--- src/rtl/countdown_screen.sv ---
// countdown_screen: VGA pipeline stage that draws a frame-timed seven-segment countdown digit.
module countdown_screen #(
    parameter int          DIGIT_X          = 300,
    parameter int          DIGIT_Y          = 150,
    parameter int          CELL             = 50,
    parameter logic [11:0] FG_COLOR         = 12'h22F,
    parameter logic [11:0] BG_COLOR         = 12'h888,
    parameter int          FRAMES_PER_DIGIT = 60,
    parameter int          START_DIGIT      = 3
) (
    input  logic        pclk,
    input  logic        reset,
    input  logic [10:0] hcount_in,
    input  logic        hsync_in,
    input  logic        hblnk_in,
    input  logic [10:0] vcount_in,
    input  logic        vsync_in,
    input  logic        vblnk_in,
    input  logic [11:0] rgb_in,
    input  logic        start,
    output logic [10:0] hcount_out,
    output logic        hsync_out,
    output logic        hblnk_out,
    output logic [10:0] vcount_out,
    output logic        vsync_out,
    output logic        vblnk_out,
    output logic [11:0] rgb_out,
    output logic [3:0]  digit_out,
    output logic        busy,
    output logic        done
);
    typedef enum logic [1:0] {IDLE, COUNT, DONE} state_t;
    localparam logic [11:0] X0 = 12'(DIGIT_X);
    localparam logic [11:0] X1 = 12'(DIGIT_X + CELL);
    localparam logic [11:0] X2 = 12'(DIGIT_X + 2 * CELL);
    localparam logic [11:0] X3 = 12'(DIGIT_X + 3 * CELL);
    localparam logic [11:0] Y0 = 12'(DIGIT_Y);
    localparam logic [11:0] Y1 = 12'(DIGIT_Y + CELL);
    localparam logic [11:0] Y2 = 12'(DIGIT_Y + 2 * CELL);
    localparam logic [11:0] Y3 = 12'(DIGIT_Y + 3 * CELL);
    localparam logic [11:0] Y4 = 12'(DIGIT_Y + 4 * CELL);
    localparam logic [11:0] Y5 = 12'(DIGIT_Y + 5 * CELL);
    localparam logic [3:0]  FIRST = 4'(START_DIGIT);
    localparam logic [9:0]  LAST_FRAME = 10'(FRAMES_PER_DIGIT - 1);
    state_t      state;
    logic [9:0]  frame_cnt;
    logic        vblnk_prev;
    logic        frame_tick;
    logic [11:0] hx, vy;
    logic        in_grid;
    logic [1:0]  col;
    logic [2:0]  row;
    logic [6:0]  seg;
    logic        lit;
    logic [11:0] rgb_next;
    // seg bit order is {a,b,c,d,e,f,g}
    always_comb begin
        seg = 7'b0000000;
        case (digit_out)
            4'd1: seg = 7'b0110000;
            4'd2: seg = 7'b1101101;
            4'd3: seg = 7'b1111001;
            4'd4: seg = 7'b0110011;
            4'd5: seg = 7'b1011011;
            4'd6: seg = 7'b1011111;
            4'd7: seg = 7'b1110000;
            4'd8: seg = 7'b1111111;
            4'd9: seg = 7'b1111011;
            default: seg = 7'b0000000;
        endcase
    end
    always_comb begin
        hx = {1'b0, hcount_in};
        vy = {1'b0, vcount_in};
        in_grid = hx >= X0 && hx < X3 && vy >= Y0 && vy < Y5;
        col = hx < X1 ? 2'd0 : hx < X2 ? 2'd1 : 2'd2;
        row = vy < Y1 ? 3'd0 : vy < Y2 ? 3'd1 : vy < Y3 ? 3'd2 : vy < Y4 ? 3'd3 : 3'd4;
        lit = in_grid && ((seg[6] && row == 3'd0) ||
                          (seg[5] && col == 2'd2 && row <= 3'd2) ||
                          (seg[4] && col == 2'd2 && row >= 3'd2) ||
                          (seg[3] && row == 3'd4) ||
                          (seg[2] && col == 2'd0 && row >= 3'd2) ||
                          (seg[1] && col == 2'd0 && row <= 3'd2) ||
                          (seg[0] && row == 3'd2));
        rgb_next = (hblnk_in || vblnk_in) ? 12'h000 : state == DONE ? rgb_in : lit ? FG_COLOR : BG_COLOR;
        frame_tick = vblnk_in && !vblnk_prev;
    end
    always_ff @(posedge pclk) begin
        if (reset) begin
            hcount_out <= '0;
            hsync_out  <= 1'b0;
            hblnk_out  <= 1'b0;
            vcount_out <= '0;
            vsync_out  <= 1'b0;
            vblnk_out  <= 1'b0;
            rgb_out    <= '0;
            digit_out  <= FIRST;
            busy       <= 1'b0;
            done       <= 1'b0;
            state      <= IDLE;
            frame_cnt  <= '0;
            vblnk_prev <= 1'b0;
        end else begin
            hcount_out <= hcount_in;
            hsync_out  <= hsync_in;
            hblnk_out  <= hblnk_in;
            vcount_out <= vcount_in;
            vsync_out  <= vsync_in;
            vblnk_out  <= vblnk_in;
            rgb_out    <= rgb_next;
            vblnk_prev <= vblnk_in;
            done       <= 1'b0;
            case (state)
                COUNT: begin
                    if (frame_tick) begin
                        if (frame_cnt == LAST_FRAME) begin
                            frame_cnt <= '0;
                            if (digit_out > 4'd1) begin
                                digit_out <= digit_out - 4'd1;
                            end else begin
                                state <= DONE;
                                busy  <= 1'b0;
                                done  <= 1'b1;
                            end
                        end else begin
                            frame_cnt <= frame_cnt + 10'd1;
                        end
                    end
                end
                default: begin
                    // a start coinciding with a frame tick wins and that tick is not counted
                    if (start) begin
                        state     <= COUNT;
                        frame_cnt <= '0;
                        digit_out <= FIRST;
                        busy      <= 1'b1;
                    end
                end
            endcase
        end
    end
endmodule

--- config.mk ---
export PLATFORM = ihp-sg13g2
export DESIGN_NAME = countdown_screen
export DESIGN_NICKNAME = d
export VERILOG_FILES = /design/src/rtl/countdown_screen.sv
export SDC_FILE = /design/constraint.sdc
export NUM_CORES = 1
export LEC_CHECK = 0
export BUFFER_PORTS_ARGS = -buffer_cell sg13g2_buf_4
export CAP_MARGIN = 20
export CORE_AREA = 18 18 127 141
export CTS_CLUSTER_SIZE = 5
export DETAILED_ROUTE_END_ITERATION = 12
export DIE_AREA = 0 0 145 159
export GPL_TIMING_DRIVEN = 0
export PLACE_DENSITY = 0.61
export SETUP_SLACK_MARGIN = 0.1
export SKIP_CTS_REPAIR_TIMING = 1
export SYNTH_ARGS = -nofsm -noshare
export SYNTH_HDL_FRONTEND = slang
export SYNTH_SLANG_ARGS = --single-unit
--- constraint.sdc ---
create_clock -name pclk -period 1.8 [get_ports pclk]
set_input_delay 0.27 -clock pclk [delete_from_list [all_inputs] [get_ports pclk]]
set_output_delay 0.27 -clock pclk [all_outputs]
set_load 0.02 [all_outputs]
# Word-level counts from Yosys, hierarchy flattened

Memories as Yosys holds them, arrays and structs flattened. A register that Yosys moved wholly into a read port is not among the register bits.
Index checks and enable logic that the tools add are counted.
W data, S select, Z words.

ROM bits: 112
Memories kept: 1
Output and inout bits: 44
Register bits after elaboration: 56

Eq/ne operators: 10
Multiplexer cells: 30
Magnitude comparators: 13
Reductions and logical operators: 32
$add $sub $neg: 2
Bitwise gates (word level): 3

Memories:

| memory           | depth | width | read ports | clocked after Yosys merged registers in | write ports | RTL line | RTL |
|---|---|---|---|---|---|---|---|
| (name not given) | 16    | 7     | 1          | 1                                       | 0           | 59       | `case (digit_out)` |

Operators with widths:

| operator                | count |
|---|---|
| $lt A11 B9 Y1 const B   | 6 |
| $mux W10                | 4 |
| $mux W4                 | 7 |
| $mux W12                | 2 |
| $lt A11 B8 Y1 const B   | 2 |
| $logic_and A1 B1 Y1     | 16 |
| $mux W2                 | 7 |
| $mux W3                 | 4 |
| $ge A11 B8 Y1 const B   | 1 |
| $ge A11 B9 Y1 const B   | 1 |
| $add A10 B1 Y10 const B | 1 |
| $eq A10 B6 Y1 const B   | 1 |
| $ne A2 B2 Y1 const B    | 4 |
| $reduce_and A4 Y1       | 2 |
| $logic_or A1 B1 Y1      | 7 |
| $mux W1                 | 6 |
| $eq A2 B2 Y1 const B    | 2 |
| $gt A4 B1 Y1 const B    | 1 |
| $reduce_or A4 Y1        | 1 |
| $sub A4 B1 Y4 const B   | 1 |
| $eq A3 B2 Y1 const B    | 1 |
| $eq A3 B3 Y1 const B    | 1 |
| $ge A3 B2 Y1 const B    | 1 |
| $le A3 B2 Y1 const B    | 1 |
| other kinds (8)         | 10 |

# Longest topological paths before layout

Depth after elaboration: 16
Gate-level depth with buffers: 8

# Worst setup path after synthesis

No wires, ideal clock.

Kind: register to register
From: reg state[0]
To: reg, netlist name seg[5]
Slack: 0.331 ns
Arrival time: 1.331 ns
Data required time: 1.662 ns
Clock period less this slack: 1.469 ns
Cell stages (with the launch flop): 9
Library setup time: 0.138 ns
Path through: dfrbpq_1 nand2b_2 nor3_2 nand4_1 a221oi_1 nor2_1 inv_2 xnor2_1 a221oi_1

Word-level cells in the longest chain between the ends: 5
Elaborated cells on any way between the ends: 9
Those cells by class: eq/ne (4); mux (3); reduce/logical (2)

RTL lines:

| element                                                                    | RTL line | RTL |
|---|---|---|
| start: declaration                                                         | 45       | `state_t state;` |
| start signal: assignment                                                   | 100      | `state <= IDLE;` |
| start signal: assignment                                                   | 121      | `state <= DONE;` |
| start signal: assignment                                                   | 133      | `state <= COUNT;` |
| $eq A2 B1 Y1 *                                                             | 113      | `case (state)` |
| $ne A2 B2 Y1 (no source line) / $reduce_bool A2 Y1 (equally long branches) | n/a      |  |
| $reduce_and A4 Y1 (no source line)                                         | n/a      |  |
| $mux W4 (no source line) * (2 in a row)                                    | n/a      |  |

Every way passes the cells marked *; elsewhere a longest branch is shown, timed or not.
A chain may end at the register's enable or synchronous reset.

# Worst setup path in the final report

From: reg frame_cnt[6]
To: reg, netlist name seg[5]

Word-level cells in the longest chain between the ends: 5

RTL lines:

| element                               | RTL line | RTL |
|---|---|---|
| start: declaration                    | 46       | `logic [9:0] frame_cnt;` |
| start signal: assignment              | 126      | `frame_cnt <= frame_cnt + 10'd1;` |
| $eq A10 B6 Y1                         | 116      | `if (frame_cnt == LAST_FRAME) begin` |
| $ne A2 B2 Y1 (no source line)         | n/a      |  |
| $reduce_and A4 Y1 (no source line)    | n/a      |  |
| $mux W4 (no source line) (2 in a row) | n/a      |  |

Every way passes these cells.

==> impl_metrics.ini <==
[routing]
finalWirelength_um = 9940
via_per_inst = 4.94
vias = 2246
dr.pass1.iters = 4
avgRoutedWirePerCell_um = 21.9
drc = 0
first_iter_violations = 113
postRouteAntennaNets = 0

[critical_path]
r2r-start = frame_cnt[6]
reg2reg_to = seg[5]
crit_type = register to register
cp_max_fo = 4
startpoint_type = register
r2r_cells = 9
setup.worst_path.end_class = register
reg2reg_slack_ns = 0.27
crit_arrival_ns = 1.71
cp.required_ns = 1.98

[die]
dieArea_mm2 = 0.0231
start_util_pct = 38.6
taps = 0
top_level_ports = 85
rows = 32
die_x_um = 145
die_h_um = 159
core-area_mm2 = 0.0131

[synthesis]
synthCells = 277
synth_most_common_cell = dfrbpq_1
synth_area_leaders = dfrbpq_1 (60%), nor2b_1 (4.3%), a21oi_1 (3.8%)
syn_area_mm2 = 0.00507
yosysSeqAreaShare_pct = 59.9
synth.largest_area_cell = dfrbpq_1
synth.ff_latch_count = 62
yosysUniqueCellTypes = 33
yosys-top-cells-count = dfrbpq_1 (62), nor2_1 (26), nor2b_1 (24), a21oi_1 (21), nand2_1 (20)
synth_top_area_share_pct = 59.9
yosysWarningCount = 1
synthFlopType = dfrbpq_1
syn_area_per_cell_um2 = 18.3

[sta]
final-hold-violation-count = 0
worstMarginPinSlew_ns = 0.385
drv_fanout = 1
post-route-min-period_ns = 1.53
fmax_mhz = 653
skew_ns = 0.00682
setup_viol = 0
tns_ns = 0
maxSlewViolCount = 0
slew_headroom_pct = 84.6
rsz0062_at_grt = no
finalCritPeriodShare_pct = 85.0

[worst_hold_path]
hold_start = rgb_in[8]
hp-class = input port to register
hold-path-endpoint = rgb_out[8]
worstHoldPathCells = 2

[flow_run]
cap_violations = 0

[cells_and_area]
fin_cells = 455
n_antenna_cell = 0
layout.nets = 496
stdcell_area_mm2 = 0.00726
final_core_util_pct = 55.3
drive_gt1_share_pct = 25.5
area_delta_synth_final_pct = 43.3

[cts]
clock_path_buffers = 2
cts_buffers = 17
cts_tree = done
htreeDepth = 4
cts.reportedPaths.clkPinSlew_ns = 0.03
cts_sinks = 62
clk_latency_ns = 0.33
root_buffer = buf_4

[power_and_ir_drop]
p_leak_uw = 0.416
powerDensity_mw_per_mm2 = 431
max-vdd-ir-drop_mv = 5.82

[global_routing]
grt_max_degree = 17
grtUsageTotal_pct = 6.07
grt_pass1_vias = 2272
grt_first_pass_wirelength_um = 15300
grt_overflow = 0
antenna_found_initial = 0

[place]
io_buffer_count = 84
placed_area_mm2 = 0.00677
dp_hpwl_um = 8000
dp_cells = 427
gp_congestion = 0.518

[run_status]
failed_checks = max-fanout violations
status = finished with violations
## where the power goes
part / switching (uW) / total, uW / internal, uW
Clock: 369 / 1040 / 671
Sequential: 8.27 / 1880 / 1880
Combinational: 101 / 207 / 105
Total: 479 / 3130 / 2650
## through the flow
stage	power, uW	setup WS, ns	hold slack, ns
2_1_floorplan	1980	0.331	0.273
3_3_place_gp	2100	0.0571	0.288
3_5_place_dp	2100	-0.0263	0.302
4_1_cts	3160	-0.0646	0.0674
5_1_grt	3240	0.102	0.0480
6_report	3130	0.269	0.0857
## sequential cells by signal, summed over array words and instances (netlist names), 2 cells and up
register    count
hcount_out     11
seg             7
state           2
vcount_out     11
digit_out       4
frame_cnt      10
rgb_out        12
## final cells by class
type	count	area [um2]
fill	718	5860
sequential	62	3040
multi-input combinational	191	1880
timing repair buffer	98	1340
tie	62	450
clock buffer	17	392
inverter	16	88.9
buffer	7	65.3
clock inverter	2	10.9
## critical path, cell delays in order (launching register included)
cell	delay (ns)
dfrbpq_1	0.21
or4_1	0.23
nor3_2	0.12
nand4_1	0.17
a221oi_1	0.16
buf_2	0.12
buf_1	0.09
nor3_2	0.05
nor2b_2	0.10
a221oi_1	0.15
## worst max-delay path by stage
stage	start	to	slack [ns]	cells past startpoint
floorplan	state[0]	seg[5]	0.33	8
global placement	state[0]	seg[5]	0.06	8
detailed placement	state[0]	seg[5]	-0.03	8
CTS	state[0]	seg[5]	-0.06	8
global route	frame_cnt[6]	seg[5]	0.10	9
finish	frame_cnt[6]	seg[5]	0.27	9
## metal layers
| layer | wire [um] | global-route usage, % |
|---|---|---|
| Metal2 | 5810 | 16.5 |
| Metal3 | 4010 | 8.76 |
| Metal4 | 123 | 0 |
| Metal5 | 0 | 0 |
## cell families after synthesis
| logic type | synth area share [%] |
|---|---|
| compound gates | 7.59 |
| xor+xnor | 2.29 |
| buf+inv | 3.04 |
| flops | 59.9 |
| mux | 1.86 |
| other cells | 0.143 |
| simple gates | 25.1 |
## layout by cell type, fill, tap and decap left out
| cell type | netlist | routed |
|---|---|---|
| a21o_1 | 4 | 4 |
| nor2_2 | 1 | 1 |
| nand4_1 | 9 | 9 |
| buf_4 | 2 | 87 |
| or2_1 | 4 | 4 |
| nand3b_1 | 2 | 2 |
| mux2_2 | 2 | 2 |
| mux2_1 | 3 | 3 |
| nor2b_2 | 1 | 1 |
| nor2b_1 | 24 | 24 |
| and2_1 | 9 | 9 |
| buf_1 | 5 | 16 |
| xor2_1 | 6 | 6 |
| nand2_1 | 20 | 20 |
| dfrbpq_1 | 62 | 62 |
| nor3_1 | 11 | 10 |
| and3_1 | 6 | 6 |
| inv_1 | 15 | 17 |
| nor3_2 | 2 | 3 |
| nand2_2 | 1 | 1 |
| nand2b_1 | 7 | 7 |
| inv_2 | 1 | 1 |
| nor4_1 | 4 | 4 |
| or4_1 | 1 | 1 |
| nand3_1 | 7 | 7 |
| tiehi | 1 | 62 |
| o21ai_1 | 11 | 11 |
| xnor2_1 | 2 | 2 |
| buf_2 | 0 | 2 |
| nor2_1 | 26 | 26 |
| buf_8 | 0 | 17 |
| nand2b_2 | 1 | 1 |
| a21oi_1 | 21 | 21 |
| a221oi_1 | 3 | 3 |
| or3_1 | 3 | 3 |
Power figures use the tool's default switching activity.
